==> config.mk <==
export PLATFORM = ihp-sg13g2
export DESIGN_NAME = gtxe2_comm_qpll_lockdet
export DESIGN_NICKNAME = d
export VERILOG_FILES = /design/src/rtl/gtxe2_comm_qpll_lockdet.sv
export SDC_FILE = /design/constraint.sdc
export NUM_CORES = 1
export LEC_CHECK = 0
export BUFFER_PORTS_ARGS = -buffer_cell sg13g2_buf_2
export CORE_MARGIN = 17
export CORE_UTILIZATION = 40
export DETAILED_ROUTE_END_ITERATION = 6
export SKIP_LAST_GASP = 1
export SLEW_MARGIN = 20
export SYNTH_ARGS = -nofsm -noshare
export SYNTH_HDL_FRONTEND = slang
export SYNTH_SLANG_ARGS = --single-unit
==> constraint.sdc <==
create_clock -name QPLLLOCKDETCLK -period 2.15 [get_ports QPLLLOCKDETCLK]
set_input_delay 0.1075 -clock QPLLLOCKDETCLK [delete_from_list [all_inputs] [get_ports QPLLLOCKDETCLK]]
set_output_delay 0.1075 -clock QPLLLOCKDETCLK [all_outputs]
set_load 0.005 [all_outputs]
==> src/rtl/gtxe2_comm_qpll_lockdet.sv <==
// Measured frequency-lock detector for the QPLL model: counts toggle edges of the
// divided ref/fb clocks over fixed windows and runs a hysteretic lock state machine.
module gtxe2_comm_qpll_lockdet #(
    parameter int WIN_LEN        = 256,
    parameter int CNT_W          = 12,
    parameter int RATIO_NUM      = 2,
    parameter int RATIO_DEN      = 1,
    parameter int TOL            = 4,
    parameter int LOCK_WINDOWS   = 3,
    parameter int UNLOCK_WINDOWS = 2
) (
    input  logic             QPLLLOCKDETCLK,
    input  logic             QPLLRESET,
    input  logic             QPLLPD,
    input  logic             QPLLLOCKEN,
    input  logic             ref_tgl,
    input  logic             fb_tgl,
    output logic             QPLLLOCK,
    output logic             QPLLREFCLKLOST,
    output logic             QPLLFBCLKLOST,
    output logic [CNT_W-1:0] ref_cnt_last,
    output logic [CNT_W-1:0] fb_cnt_last,
    output logic [1:0]       lock_state
);

    localparam int WIN_W = $clog2(WIN_LEN);
    localparam int PW    = CNT_W + 16;
    localparam logic [CNT_W-1:0] CNT_MAX   = '1;
    localparam logic [WIN_W-1:0] WIN_LAST  = WIN_W'(WIN_LEN - 1);
    localparam logic [3:0]       GOOD_LAST = 4'(LOCK_WINDOWS - 1);
    localparam logic [3:0]       BAD_LAST  = 4'(UNLOCK_WINDOWS - 1);

    typedef enum logic [1:0] {
        ST_IDLE   = 2'd0,
        ST_ACQ    = 2'd1,
        ST_LOCKED = 2'd2
    } state_t;

    logic             srst;
    logic [1:0]       tgl_in;
    logic [WIN_W-1:0] win_cnt_q;
    logic             win_end;
    logic             eval_q;
    logic [CNT_W-1:0] cnt_last_w [2];

    assign srst    = QPLLRESET | QPLLPD;
    assign tgl_in  = {fb_tgl, ref_tgl};
    assign win_end = (win_cnt_q == WIN_LAST);

    always_ff @(posedge QPLLLOCKDETCLK) begin
        if (srst) begin
            win_cnt_q <= '0;
            eval_q    <= 1'b0;
        end else begin
            win_cnt_q <= win_end ? '0 : win_cnt_q + WIN_W'(1);
            eval_q    <= win_end;
        end
    end

    // Channel 0 = ref, channel 1 = fb. The edge seen in the last window cycle is
    // folded into the latched count so no edge is lost across the boundary.
    generate
        for (genvar gi = 0; gi < 2; gi++) begin : g_chan
            logic             sync1_q;
            logic             sync2_q;
            logic             hist_q;
            logic             edge_det;
            logic [CNT_W-1:0] cnt_q;
            logic [CNT_W-1:0] cnt_last_q;
            logic [CNT_W-1:0] cnt_sum;

            assign edge_det = sync2_q ^ hist_q;
            assign cnt_sum  = (cnt_q == CNT_MAX) ? CNT_MAX : cnt_q + CNT_W'(edge_det);

            always_ff @(posedge QPLLLOCKDETCLK) begin
                if (srst) begin
                    sync1_q    <= 1'b0;
                    sync2_q    <= 1'b0;
                    hist_q     <= 1'b0;
                    cnt_q      <= '0;
                    cnt_last_q <= '0;
                end else begin
                    sync1_q <= tgl_in[gi];
                    sync2_q <= sync1_q;
                    hist_q  <= sync2_q;
                    if (win_end) begin
                        cnt_last_q <= cnt_sum;
                        cnt_q      <= '0;
                    end else begin
                        cnt_q <= cnt_sum;
                    end
                end
            end

            assign cnt_last_w[gi] = cnt_last_q;
        end
    endgenerate

    assign ref_cnt_last = cnt_last_w[0];
    assign fb_cnt_last  = cnt_last_w[1];

    logic [PW-1:0]   fb_prod;
    logic [PW-1:0]   ref_prod;
    logic signed [PW:0] diff;
    logic [PW:0]     diff_mag;
    logic            ref_zero;
    logic            fb_zero;
    logic            ref_lost_now;
    logic            fb_lost_now;
    logic            good_win;

    assign fb_prod      = PW'(fb_cnt_last) * PW'(RATIO_DEN);
    assign ref_prod     = PW'(ref_cnt_last) * PW'(RATIO_NUM);
    assign diff         = $signed({1'b0, fb_prod}) - $signed({1'b0, ref_prod});
    assign diff_mag     = diff[PW] ? $unsigned(-diff) : $unsigned(diff);
    assign ref_zero     = (ref_cnt_last == '0);
    assign fb_zero      = (fb_cnt_last == '0);
    assign ref_lost_now = ref_zero;
    assign fb_lost_now  = !ref_zero && fb_zero;
    assign good_win     = !ref_zero && !fb_zero && (diff_mag <= (PW+1)'(TOL));

    logic ref_lost_q;
    logic fb_lost_q;

    // Loss flags track every window even while lock detection is disabled.
    always_ff @(posedge QPLLLOCKDETCLK) begin
        if (srst) begin
            ref_lost_q <= 1'b0;
            fb_lost_q  <= 1'b0;
        end else if (eval_q) begin
            ref_lost_q <= ref_lost_now;
            fb_lost_q  <= fb_lost_now;
        end
    end

    state_t     state_q, state_d;
    logic [3:0] good_run_q, good_run_d;
    logic [3:0] bad_run_q, bad_run_d;

    always_ff @(posedge QPLLLOCKDETCLK) begin
        if (srst) begin
            state_q    <= ST_IDLE;
            good_run_q <= '0;
            bad_run_q  <= '0;
        end else begin
            state_q    <= state_d;
            good_run_q <= good_run_d;
            bad_run_q  <= bad_run_d;
        end
    end

    always_comb begin
        state_d    = state_q;
        good_run_d = good_run_q;
        bad_run_d  = bad_run_q;
        if (!QPLLLOCKEN) begin
            state_d = ST_IDLE;
        end else if (eval_q) begin
            unique case (state_q)
                ST_IDLE: begin
                    state_d    = ST_ACQ;
                    good_run_d = '0;
                    bad_run_d  = '0;
                end
                ST_ACQ: begin
                    if (!good_win) begin
                        good_run_d = '0;
                    end else if (good_run_q == GOOD_LAST) begin
                        state_d    = ST_LOCKED;
                        good_run_d = '0;
                        bad_run_d  = '0;
                    end else begin
                        good_run_d = good_run_q + 4'd1;
                    end
                end
                ST_LOCKED: begin
                    // A vanished clock drops lock at once; ratio errors need a run.
                    if (ref_lost_now || fb_lost_now || (!good_win && bad_run_q == BAD_LAST)) begin
                        state_d    = ST_ACQ;
                        good_run_d = '0;
                        bad_run_d  = '0;
                    end else if (good_win) begin
                        bad_run_d = '0;
                    end else begin
                        bad_run_d = bad_run_q + 4'd1;
                    end
                end
                default: state_d = ST_IDLE;
            endcase
        end
    end

    always_comb begin
        QPLLLOCK       = (state_q == ST_LOCKED);
        QPLLREFCLKLOST = ref_lost_q;
        QPLLFBCLKLOST  = fb_lost_q;
        lock_state     = state_q;
    end

endmodule
==> ihp-sg13g2_excerpts/config.mk <==
# Some lines of ihp-sg13g2/config.mk
# The design's config.mk overrides what is set with ?=.
export DONT_USE_CELLS += \
sg13g2_lgcp_1 \
sg13g2_sighold \
sg13g2_slgcp_1 \
sg13g2_dfrbp_2
export CORE_MARGIN ?= 17.5
export PLACE_DENSITY ?= 0.65
export MIN_ROUTING_LAYER    ?= Metal2
export MAX_ROUTING_LAYER    ?= Metal5
==> ihp-sg13g2_excerpts/tech.lef <==
# Some lines of ihp-sg13g2/lef/sg13g2_tech.lef
LAYER Metal1
  TYPE ROUTING ;
  DIRECTION HORIZONTAL ;
  PITCH 0.42 ;
  WIDTH 0.16 ;
END Metal1
LAYER Metal2
  TYPE ROUTING ;
  DIRECTION VERTICAL ;
  PITCH 0.48 ;
  WIDTH 0.20 ;
END Metal2
LAYER Metal3
  TYPE ROUTING ;
  DIRECTION HORIZONTAL ;
  PITCH 0.42 ;
  WIDTH 0.20 ;
END Metal3
LAYER Metal4
  TYPE ROUTING ;
  DIRECTION VERTICAL ;
  PITCH 0.48 ;
  WIDTH 0.20 ;
END Metal4
LAYER Metal5
  TYPE ROUTING ;
  DIRECTION HORIZONTAL ;
  PITCH 0.42 ;
  WIDTH 0.20 ;
END Metal5
# Some lines of ihp-sg13g2/lef/sg13g2_stdcell.lef
SITE CoreSite
  CLASS CORE ;
  SIZE 0.48 BY 3.78 ;
END CoreSite
==> ihp-sg13g2_excerpts/setRC.tcl <==
# Some lines of ihp-sg13g2/setRC.tcl
# Resistance in kohm and capacitance in pF, per um of wire. Final timing uses extracted values instead.
set_layer_rc -layer Metal2 -resistance 2.53519E-03 -capacitance 1.69121E-04
set_layer_rc -layer Metal3 -resistance 1.54329E-03 -capacitance 1.82832E-04
set_layer_rc -layer Metal4 -resistance 6.31424E-04 -capacitance 1.66454E-04
set_layer_rc -layer Metal5 -resistance 6.84051E-04 -capacitance 8.57431E-05
set_wire_rc -signal -resistance 2.07259E-03 -capacitance 1.73072E-04
set_wire_rc -clock -resistance 2.48603E-03 -capacitance 1.44812E-04
==> ihp-sg13g2_excerpts/cells.lib <==
/* Excerpt of the cell library that the flow read, with its values unchanged. It holds, for a
   selection of cell families, the type with the most instances after synthesis. Some cells of the
   worst setup path after synthesis are included. Delay tables are given for some arcs of that path,
   cut to the rows and columns near its slews and loads. Where several tables fit an arc's edges,
   the slowest sets its delay; tables that set no delay on this path are left out. The other tables
   are samples, cut to their first index points. Other cells, attributes and tables are omitted. */
/* ihp-sg13g2/lib/sg13g2_stdcell_typ_1p20V_25C.lib */
library (sg13g2_stdcell_typ_1p20V_25C) {
  delay_model : table_lookup;
  capacitive_load_unit (1,pf);
  leakage_power_unit : "1pW";
  time_unit : "1ns";
  voltage_unit : "1V";
  input_threshold_pct_fall : 50;
  input_threshold_pct_rise : 50;
  nom_temperature : 25;
  nom_voltage : 1.2;
  output_threshold_pct_fall : 50;
  output_threshold_pct_rise : 50;
  slew_lower_threshold_pct_fall : 20;
  slew_lower_threshold_pct_rise : 20;
  slew_upper_threshold_pct_fall : 80;
  slew_upper_threshold_pct_rise : 80;
  operating_conditions (sg13g2_stdcell_typ_1p20V_25C) {
    process : 1;
    temperature : 25;
    voltage : 1.2;
  }
  lu_table_template (TIMING_DELAY_7x7ds1) {
    variable_1 : input_net_transition;
    variable_2 : total_output_net_capacitance;
  }
  power_lut_template (passive_POWER_7x1ds1) {
    variable_1 : input_transition_time;
  }
  cell (sg13g2_a21oi_1) {
    area : 9.072;
    cell_leakage_power : 114.477;
    pin (Y) {
      direction : "output";
      function : "!((A1*A2)+B1)";
    }
    pin (A1) {
      direction : "input";
      capacitance : 0.00301392;
      rise_capacitance : 0.00298592;
      fall_capacitance : 0.00304192;
    }
    pin (A2) {
      direction : "input";
      capacitance : 0.00304949;
      rise_capacitance : 0.00309582;
      fall_capacitance : 0.00300316;
    }
    pin (B1) {
      direction : "input";
      capacitance : 0.00287829;
      rise_capacitance : 0.0029488;
      fall_capacitance : 0.00280779;
    }
  }
  cell (sg13g2_a221oi_1) {
    area : 14.5152;
    pin (Y) {
      direction : "output";
      function : "!((A1*A2)+(B1*B2)+C1)";
      timing () {
        related_pin : "A2";
        timing_sense : negative_unate;
        timing_type : combinational;
        when : "(A1 * B1 * !B2 * !C1)";
        cell_rise (TIMING_DELAY_7x7ds1) {
          index_1 ("0.0186, 0.0966, 0.174");
          index_2 ("0.001, 0.0234, 0.039");
          values ( \
            "0.118621, 0.318279, 0.455509", \
            "0.148888, 0.349803, 0.48724", \
            "0.16945, 0.373222, 0.510878" \
          );
        }
      }
      timing () {
        related_pin : "B1";
        timing_sense : negative_unate;
        timing_type : combinational;
        when : "(A1 * !A2 * B2 * !C1)";
        cell_fall (TIMING_DELAY_7x7ds1) {
          index_1 ("0.0186, 0.0966");
          index_2 ("0.001, 0.0234");
          values ( \
            "0.0456987, 0.140543", \
            "0.0772352, 0.182867" \
          );
        }
      }
    }
    pin (A1) {
      direction : "input";
      capacitance : 0.00296655;
      rise_capacitance : 0.00294125;
      fall_capacitance : 0.00299185;
    }
    pin (A2) {
      direction : "input";
      capacitance : 0.00300247;
      rise_capacitance : 0.00305076;
      fall_capacitance : 0.00295419;
    }
    pin (B1) {
      direction : "input";
      capacitance : 0.00292453;
      rise_capacitance : 0.00291621;
      fall_capacitance : 0.00293285;
    }
    pin (B2) {
      direction : "input";
      capacitance : 0.00302059;
      rise_capacitance : 0.00308525;
      fall_capacitance : 0.00295594;
    }
    pin (C1) {
      direction : "input";
      capacitance : 0.0028559;
      rise_capacitance : 0.00293337;
      fall_capacitance : 0.00277843;
    }
  }
  cell (sg13g2_buf_1) {
    area : 7.2576;
    cell_leakage_power : 110.317;
    pin (X) {
      direction : "output";
      function : "A";
    }
    pin (A) {
      direction : "input";
      capacitance : 0.00226339;
      rise_capacitance : 0.00229273;
      fall_capacitance : 0.00223405;
    }
  }
  cell (sg13g2_buf_8) {
    area : 23.5872;
    pin (X) {
      direction : "output";
      function : "A";
      timing () {
        related_pin : "A";
        timing_sense : positive_unate;
        timing_type : combinational;
        cell_rise (TIMING_DELAY_7x7ds1) {
          index_1 ("0.0186, 0.0966, 0.174");
          index_2 ("0.001, 0.1872");
          values ( \
            "0.0558704, 0.128711", \
            "0.0936785, 0.167695", \
            "0.118276, 0.194256" \
          );
        }
      }
    }
    pin (A) {
      direction : "input";
      capacitance : 0.00856578;
      rise_capacitance : 0.00870885;
      fall_capacitance : 0.00842272;
    }
  }
  cell (sg13g2_dfrbpq_1) {
    area : 48.9888;
    cell_leakage_power : 510.516;
    pin (Q) {
      direction : "output";
      function : "IQ";
      timing () {
        related_pin : "CLK";
        timing_sense : non_unate;
        timing_type : rising_edge;
        cell_rise (TIMING_DELAY_7x7ds1) {
          index_1 ("0.0186, 0.0966, 0.174");
          index_2 ("0.001, 0.0234");
          values ( \
            "0.156312, 0.221556", \
            "0.193883, 0.259702", \
            "0.219552, 0.28525" \
          );
        }
      }
    }
    pin (CLK) {
      direction : "input";
      capacitance : 0.00276968;
      rise_capacitance : 0.00296935;
      fall_capacitance : 0.00253673;
      internal_power () {
        rise_power (passive_POWER_7x1ds1) {
          index_1 ("0.0186, 0.0966");
          values ( \
            "0.0110468, 0.0106605" \
          );
        }
      }
    }
    pin (D) {
      direction : "input";
      capacitance : 0.00141962;
      rise_capacitance : 0.00140953;
      fall_capacitance : 0.00142972;
    }
    pin (RESET_B) {
      direction : "input";
      capacitance : 0.00508666;
      rise_capacitance : 0.00509659;
      fall_capacitance : 0.00507838;
    }
    ff (IQ,IQN) {
      clear : "RESET_B'";
      clocked_on : "CLK";
      next_state : "D";
    }
  }
  cell (sg13g2_nand2b_1) {
    area : 9.072;
    pin (Y) {
      direction : "output";
      function : "!(!A_N*B)";
      timing () {
        related_pin : "A_N";
        timing_sense : positive_unate;
        timing_type : combinational;
        cell_rise (TIMING_DELAY_7x7ds1) {
          index_1 ("0.0186, 0.0966");
          index_2 ("0.001, 0.0234");
          values ( \
            "0.0520899, 0.117563", \
            "0.0854411, 0.151485" \
          );
        }
      }
    }
    pin (A_N) {
      direction : "input";
      capacitance : 0.00224218;
      rise_capacitance : 0.0022721;
      fall_capacitance : 0.00221226;
    }
    pin (B) {
      direction : "input";
      capacitance : 0.00302537;
      rise_capacitance : 0.00314371;
      fall_capacitance : 0.00290704;
    }
  }
  cell (sg13g2_nor2_1) {
    area : 7.2576;
    cell_leakage_power : 82.9235;
    pin (Y) {
      direction : "output";
      function : "!(A+B)";
    }
    pin (A) {
      direction : "input";
      capacitance : 0.00304068;
      rise_capacitance : 0.00301218;
      fall_capacitance : 0.00306918;
    }
    pin (B) {
      direction : "input";
      capacitance : 0.00291906;
      rise_capacitance : 0.00299277;
      fall_capacitance : 0.00284534;
    }
  }
  cell (sg13g2_nor4_2) {
    area : 21.7728;
    pin (Y) {
      direction : "output";
      function : "!(A+B+C+D)";
      timing () {
        related_pin : "B";
        timing_sense : negative_unate;
        timing_type : combinational;
        cell_rise (TIMING_DELAY_7x7ds1) {
          index_1 ("0.0186, 0.0966, 0.174, 0.3294");
          index_2 ("0.001, 0.0468");
          values ( \
            "0.106402, 0.381209", \
            "0.131772, 0.407908", \
            "0.148284, 0.429142", \
            "0.171035, 0.469407" \
          );
        }
      }
    }
    pin (A) {
      direction : "input";
      capacitance : 0.00575888;
      rise_capacitance : 0.00569235;
      fall_capacitance : 0.0058254;
    }
    pin (B) {
      direction : "input";
      capacitance : 0.00571716;
      rise_capacitance : 0.00569981;
      fall_capacitance : 0.0057345;
    }
    pin (C) {
      direction : "input";
      capacitance : 0.00567206;
      rise_capacitance : 0.00570015;
      fall_capacitance : 0.00564397;
    }
    pin (D) {
      direction : "input";
      capacitance : 0.00553397;
      rise_capacitance : 0.00571868;
      fall_capacitance : 0.00534926;
    }
  }
  cell (sg13g2_o21ai_1) {
    area : 9.072;
    cell_leakage_power : 126.64;
    pin (Y) {
      direction : "output";
      function : "!((A1+A2)*B1)";
      timing () {
        related_pin : "A1";
        timing_sense : negative_unate;
        timing_type : combinational;
        cell_rise (TIMING_DELAY_7x7ds1) {
          index_1 ("0.0186, 0.0966, 0.174");
          index_2 ("0.001, 0.0234");
          values ( \
            "0.0668415, 0.223627", \
            "0.0953483, 0.256032", \
            "0.113884, 0.283765" \
          );
        }
      }
    }
    pin (A1) {
      direction : "input";
      capacitance : 0.00337155;
      rise_capacitance : 0.00346418;
      fall_capacitance : 0.00327892;
    }
    pin (A2) {
      direction : "input";
      capacitance : 0.0033406;
      rise_capacitance : 0.00352754;
      fall_capacitance : 0.00315366;
    }
    pin (B1) {
      direction : "input";
      capacitance : 0.00320963;
      rise_capacitance : 0.00329962;
      fall_capacitance : 0.00311964;
    }
  }
}
### Word level (Yosys, flattened, before mapping)

Cells that the tools add are included.
Widths: inputs -> output; s select.

* bits in registers: 75
* input bits: 6
* output and inout port bits: 29

* add/sub/neg operators: 7
* magnitude comparators: 1
* equality and inequality tests: 10
* muxes and demuxes: 16
* bitwise gates (word level): 4
* reduce and logical (&&, ||, !) cells: 18

Operators with widths (count)
* $le 29x3->1 const B: 1
* $mux 29: 1
* $neg 14->29: 1
* $mux 4: 7
* $add 12x1->12: 2
* $eq 12x12->1 const B: 2
* $logic_not 12->1: 2
* $mux 12: 2
* $pmux 4 s3: 2
* $sub 12x13->14: 1
* $add 4x1->4 const B: 2
* $add 8x1->8 const B: 1
* $eq 8x8->1 const B: 1
* $reduce_and 4->1: 2
* $mux 2: 3
* $pmux 2 s3: 1
* $reduce_and 5->1: 1
* $eq 4x1->1 const B: 1
* $eq 4x2->1 const B: 1
* $logic_and 1x1->1: 4
* $ne 2x2->1 const B: 2
* $reduce_or 2->1: 2
* $logic_not 1->1: 3
* $reduce_bool 3->1: 1
* 8 further kinds: 10

### Depth between registers and ports, before layout

* depth in word-level cells: 10
* depth in mapped cells: 13
* gate-level depth less buffers: 11

### Least setup slack after synthesis

No wires, ideal clock.

* path type: register to register
* from: register g_chan[1].cnt_last_q[1] (netlist: fb_cnt_last[1])
* to: register good_run_q[0]
* setup time: 0.129 ns
* arrival: 2.041 ns
* setup slack: -0.020 ns
* cell stages (with the launch flop): 13
* path buffers: 1
* cells stage by stage: dfrbpq_1 nand2b_1 buf_8 a221oi_1 o21ai_1 a221oi_1 nor4_2 a21oi_2 a221oi_1 nand4_1 nor4_2 nand3_1 o21ai_1

* cells in the longest elaborated chain, start to end: 10
* elaborated cells on any way between the ends: 17
* classes of those cells: add/sub (2); order compare (1); eq/ne (1); mux (3); reduce/logical (10)

RTL lines
* start, declared: RTL line 69 `logic [CNT_W-1:0] cnt_last_q;`
* start signal, assigned: RTL line 87 `cnt_last_q <= cnt_sum;`
* $sub 12x13->14: RTL line 114 `assign diff = $signed({1'b0, fb_prod}) - $signed({1'b0, ref_prod});`
* $neg 14->29: RTL line 115 `assign diff_mag = diff[PW] ? $unsigned(-diff) : $unsigned(diff);`
* $mux 29: RTL line 115
* $le 29x3->1: RTL line 120 `assign good_win = !ref_zero && !fb_zero && (diff_mag <= (PW+1)'(TOL));`
* $logic_and 1x1->1: RTL line 120
* $logic_not 1->1: RTL line 178 `if (ref_lost_now || fb_lost_now || (!good_win && bad_run_q == BAD_LAST)) begin`
* $logic_and 1x1->1: RTL line 178
* $logic_or 1x1->1: RTL line 178
* $ne 2x1->1 (no source line)
* $reduce_and 4->1 (no source line)
* end signal, assigned: RTL line 147 `good_run_q <= good_run_d;`
* end, declared: RTL line 137 `logic [3:0] good_run_q, good_run_d;`

Parallel ways exist; a longest one is shown, timed or not.
A chain may end at the register's enable or synchronous reset.

### Worst setup path after layout

Ends and elaborated chain as after synthesis.

### Use of the excerpt's cells after synthesis

Cells by type
* a21oi_1: count 89, area of all instances 807.4 µm²
* dfrbpq_1: count 75, area of all instances 3674.2 µm²
* nor2_1: count 63, area of all instances 457.2 µm²
* buf_1: count 30, area of all instances 217.7 µm²
* o21ai_1: count 28, area of all instances 254.0 µm²
* nand2b_1: count 19, area of all instances 172.4 µm²
* a221oi_1: count 12, area of all instances 174.2 µm²
* buf_8: count 4, area of all instances 94.3 µm²
* nor4_2: count 4, area of all instances 87.1 µm²
* types not in the excerpt (27): count 246, area of all instances 2563.6 µm²
* all cells: count 570, area of all instances 8502.2 µm²

### Cell delays on the worst setup path before layout

No wires, ideal clock.

* path type: register to register
* launch clock arrival: 0.0000 ns

Arcs
* dfrbpq_1: timing arc CLK->Q, edge in and out rise->rise, slew at the input 0.0000 ns, load 0.0186 pF, arc delay 0.1984 ns
* nand2b_1: timing arc A_N->Y, edge in and out rise->rise, slew at the input 0.0845 ns, load 0.0087 pF, arc delay 0.1030 ns
* buf_8: timing arc A->X, edge in and out rise->rise, slew at the input 0.0578 ns, load 0.0209 pF, arc delay 0.0827 ns
* a221oi_1: timing arc B1->Y, edge in and out rise->fall, slew at the input 0.0258 ns, load 0.0094 pF, arc delay 0.0845 ns
* o21ai_1: timing arc A1->Y, edge in and out fall->rise, slew at the input 0.1009 ns, load 0.0150 pF, arc delay 0.1969 ns
* a221oi_1: timing arc A2->Y, edge in and out rise->fall, slew at the input 0.1842 ns, load 0.0112 pF, arc delay 0.1672 ns
* nor4_2: timing arc B->Y, edge in and out fall->rise, slew at the input 0.1359 ns, load 0.0288 pF, arc delay 0.3094 ns
* a21oi_2: timing arc A2->Y, edge in and out rise->fall, slew at the input 0.3006 ns, load 0.0054 pF, arc delay 0.1207 ns
* a221oi_1: timing arc A2->Y, edge in and out fall->rise, slew at the input 0.0695 ns, load 0.0031 pF, arc delay 0.1572 ns
* nand4_1: timing arc B->Y, edge in and out rise->fall, slew at the input 0.1093 ns, load 0.0174 pF, arc delay 0.2361 ns
* nor4_2: timing arc B->Y, edge in and out fall->rise, slew at the input 0.2249 ns, load 0.0126 pF, arc delay 0.2280 ns
* nand3_1: timing arc C->Y, edge in and out rise->fall, slew at the input 0.1782 ns, load 0.0031 pF, arc delay 0.1148 ns
* o21ai_1: timing arc B1->Y, edge in and out fall->rise, slew at the input 0.0635 ns, load 0.0014 pF, arc delay 0.0415 ns

* arrival: 2.0405 ns
* required time: 2.0205 ns
* setup slack: -0.0200 ns

==> metrics.yaml <==
power:
  power_density_nw_per_um2: 334
  leakagePower_nw: 693
  ir_worst_vdd_uv: 3960
floorplanning:
  die_x_um: 180
  dieArea_um2: 32300
  tapcell.inserted: 0
  dieHeight_um: 180
  num_rows: 38
  pin_count: 35
  start_util_pct: 40.7
  fp.coreArea_um2: 20900
job:
  maxCapViolations: 0
placement:
  dpl_cell_area_um2: 9490
  portBuffers: 34
  place_inst: 711
  gp_congestion: 0.477
  dp_hpwl_mm: 13.4
drt:
  drc: 0
  num_vias: 4455
  avgRoutedWirePerCell_um: 22.6
  antenna_left: 0
  dr.first_iter.drc_count: 250
  dr.pass1.iters: 5
  routed_via_density: 5.87
  drt_wl_total_mm: 17.1
timing:
  setup_slack_ps: -108
  final-hold-violation-count: 0
  maxClockFrequency_ghz: 0.443
  setup-tns-final_ps: -401
  period_needed_ps: 2260
  relSlewSlack_pct: 84.2
  worst_slew_pin_slew_ps: 397
  timing.final.crit_share_pct: 105
  drv_fanout: 1
  rsz0062_at_grt: "yes"
  clock_skew_ps: 5.24
  setup_violations: 10
  drv_slew: 0
clock_tree:
  cts_made_buffers: 17
  insertion_delay_ps: 290
  cts_tree: "done"
  clk_pin_slew_ps: 30
  htreeDepth: 4
  cts_buffer_depth: 2
  ctsRootBufferMaster: "buf_8"
  clock_sinks: 75
yosys:
  yosysTopAreaCell: "dfrbpq_1"
  ys_seq_elements: 75
  ys_top_cells_by_area: "dfrbpq_1 43%, a21oi_1 9.5%, nor2_1 5.4%"
  syn-cell-area_um2: 8500
  ys_seq_area_share_pct: 43.2
  yosys_warnings: 1
  synthTopCellsByCount: "89 x a21oi_1, 75 x dfrbpq_1, 63 x nor2_1, 30 x buf_1, 28 x o21ai_1"
  syn_area_per_cell_um2: 14.9
  synth_cell_types: 36
  yosysTopAreaCellShare_pct: 43.2
  yosysMostFrequentCell: "a21oi_1"
  syn_inst: 570
  synthFlopType: "dfrbpq_1"
setup_path:
  path_cells: "nand2b_2 -> a221oi_1 -> buf_2 -> o21ai_1 -> a221oi_1 -> buf_2 -> nor4_2 -> buf_1 -> nor4_1 -> nor4_2 -> a21o_1 -> nor4_2 -> nand3_1 -> o21ai_1"
  cpMaxStageDelayCell: "nor4_1"
  r2r-start: "fb_cnt_last[1]$_SDFFE_PP0P_"
  path_class: "flop to flop"
  worst_setup_path_end_kind: "flop"
  crit_path_max_fanout: 4
  slowest_delay_ps: 240
  worst_ep_arrival_time_ps: 2410
  crit_top_cell: "nor4_2"
  cp-start-kind: "flop"
  crit_path_start: "fb_cnt_last[1]$_SDFFE_PP0P_"
  worstPathRequired_ps: 2300
status:
  status: "finished, violations left"
  violations: "fanout limit, setup timing"
global_routing:
  grtUsagemetal4_pct: 0
  grt_max_degree: 17
  grt_usage_pct: 7.48
  grt_pass1_vias: 4501
  use_metal2_pct: 19.8
  grt_pass1_wl_mm: 28.1
  gr-max-usage-layer: "Metal2"
  antenna_found_initial: 0
  grt_util_metal3_pct: 11.1
  gr-total-overflow: 0
final_layout:
  seq_area_um2: 3690
  fin_area_um2: 10600
  fill_cells: 1259
  syn2layout_area_growth_pct: 24.3
  multiInputGateArea_um2: 4380
  final_cells: 759
  drive_above_1_share_pct: 12.0
  fin_util_pct: 50.6
  nets: 762
  num_antenna_cells: 0
worst_hold_path:
  holdCritStartpoint: "QPLLLOCKEN"
  hp-class: "input pin to flop"
==> per-layer routing <==
layer   part of all wire, %  up-vias  wire length (µm)
Metal5                 0.11        -                18
Metal4                  4.0        5               693
Metal3                   41      109              7000
Metal2                   55     1995              9430
Metal1                    -     2346                 -
==> cell families (layout without fill, tap and decap cells) <==
logic type,after synthesis,after routing,share of synthesized area (%)
other,1,75,0.0854
XOR/XNOR,40,40,6.83
AO/OA/AOI/OAI,144,144,16.8
AND/OR/NAND/NOR,248,248,26.8
flip-flops,75,75,43.2
multiplexers,2,2,0.427
buffers and inverters,60,175,5.87
==> through the flow <==
stage               setup WS (ps)  hold WS (ps)  total power, mW
CTS                         -9.38           106             3.56
global route                 -264           130             3.62
global placement            -22.9           246             1.95
finish                       -108           123             3.53
floorplan                    6.90           194             1.94
detailed placement          -83.2           248             1.95
==> sequential cells by signal, summed over array words and instances (netlist names), 2 cells and up <==
register,count
bad_run_q,4
fb_cnt_last,12
g_chan.cnt_q,24
g_chan.hist_q,2
g_chan.sync1_q,2
g_chan.sync2_q,2
good_run_q,4
lock_state,2
ref_cnt_last,12
win_cnt_q,8
==> worst max-delay path: cells and delay by family (launching register included) <==
family / cells / cell delay (ps)
simple gates: 6 / 870
flops: 1 / 190
compound gates: 5 / 670
buf+inv: 3 / 380
==> path summary, 6_finish.rpt <==
kind                                                endpoint  slack (ps)  cells after the start
worst max-delay path              good_run_q[0]$_SDFFE_PP0P_        -110                     14
worst max register to register    good_run_q[0]$_SDFFE_PP0P_        -110                     14
worst min-delay path              lock_state[1]$_SDFFE_PP0P_         120                      4
worst min register to register  g_chan[0].sync2_q$_SDFF_PP0_         250                      1
==> where the power goes <==
| group | total, mW | switching, mW | internal, mW |
|---|---|---|---|
| Sequential | 1.90 | 0.00167 | 1.89 |
| Combinational | 0.0439 | 0.0335 | 0.0104 |
| Clock | 1.59 | 0.468 | 1.12 |
==> cells in the final DEF (no fill, tap or decap), types with 5 or more instances in the layout <==
cell type	instances
a21oi_1	86
buf_1	83
tiehi	75
dfrbpq_1	69
nor2_1	63
buf_2	48
o21ai_1	28
nand3_1	26
nand2_1	26
inv_1	24
and2_1	23
xor2_1	21
nor2b_1	19
xnor2_1	19
nand2b_1	17
buf_16	16
nor4_1	15
a221oi_1	12
nand4_1	11
nor3_1	10
a21o_1	10
or2_1	7
dfrbpq_2	6
and4_1	5
a21oi_2	5
nor4_2	5
==> repair_timing <==
item                                   CTS  global route
hold buffers                             2             0
setup endpoints to repair                9            10
pin swaps                               13            20
setup buffers                           12            12
endpoints found under the hold margin    2             0
gates resized for setup                 17             8
==> final cells by class <==
type / count / area share, %
Multi-Input combinational cell: 434 / 41.5
Tie cell: 75 / 5.15
Clock inverter: 5 / 0.258
Sequential cell: 75 / 34.9
Timing Repair Buffer: 133 / 10.1
Clock buffer: 17 / 7.09
Inverter: 20 / 1.05
(Power assumes the default switching activity.)
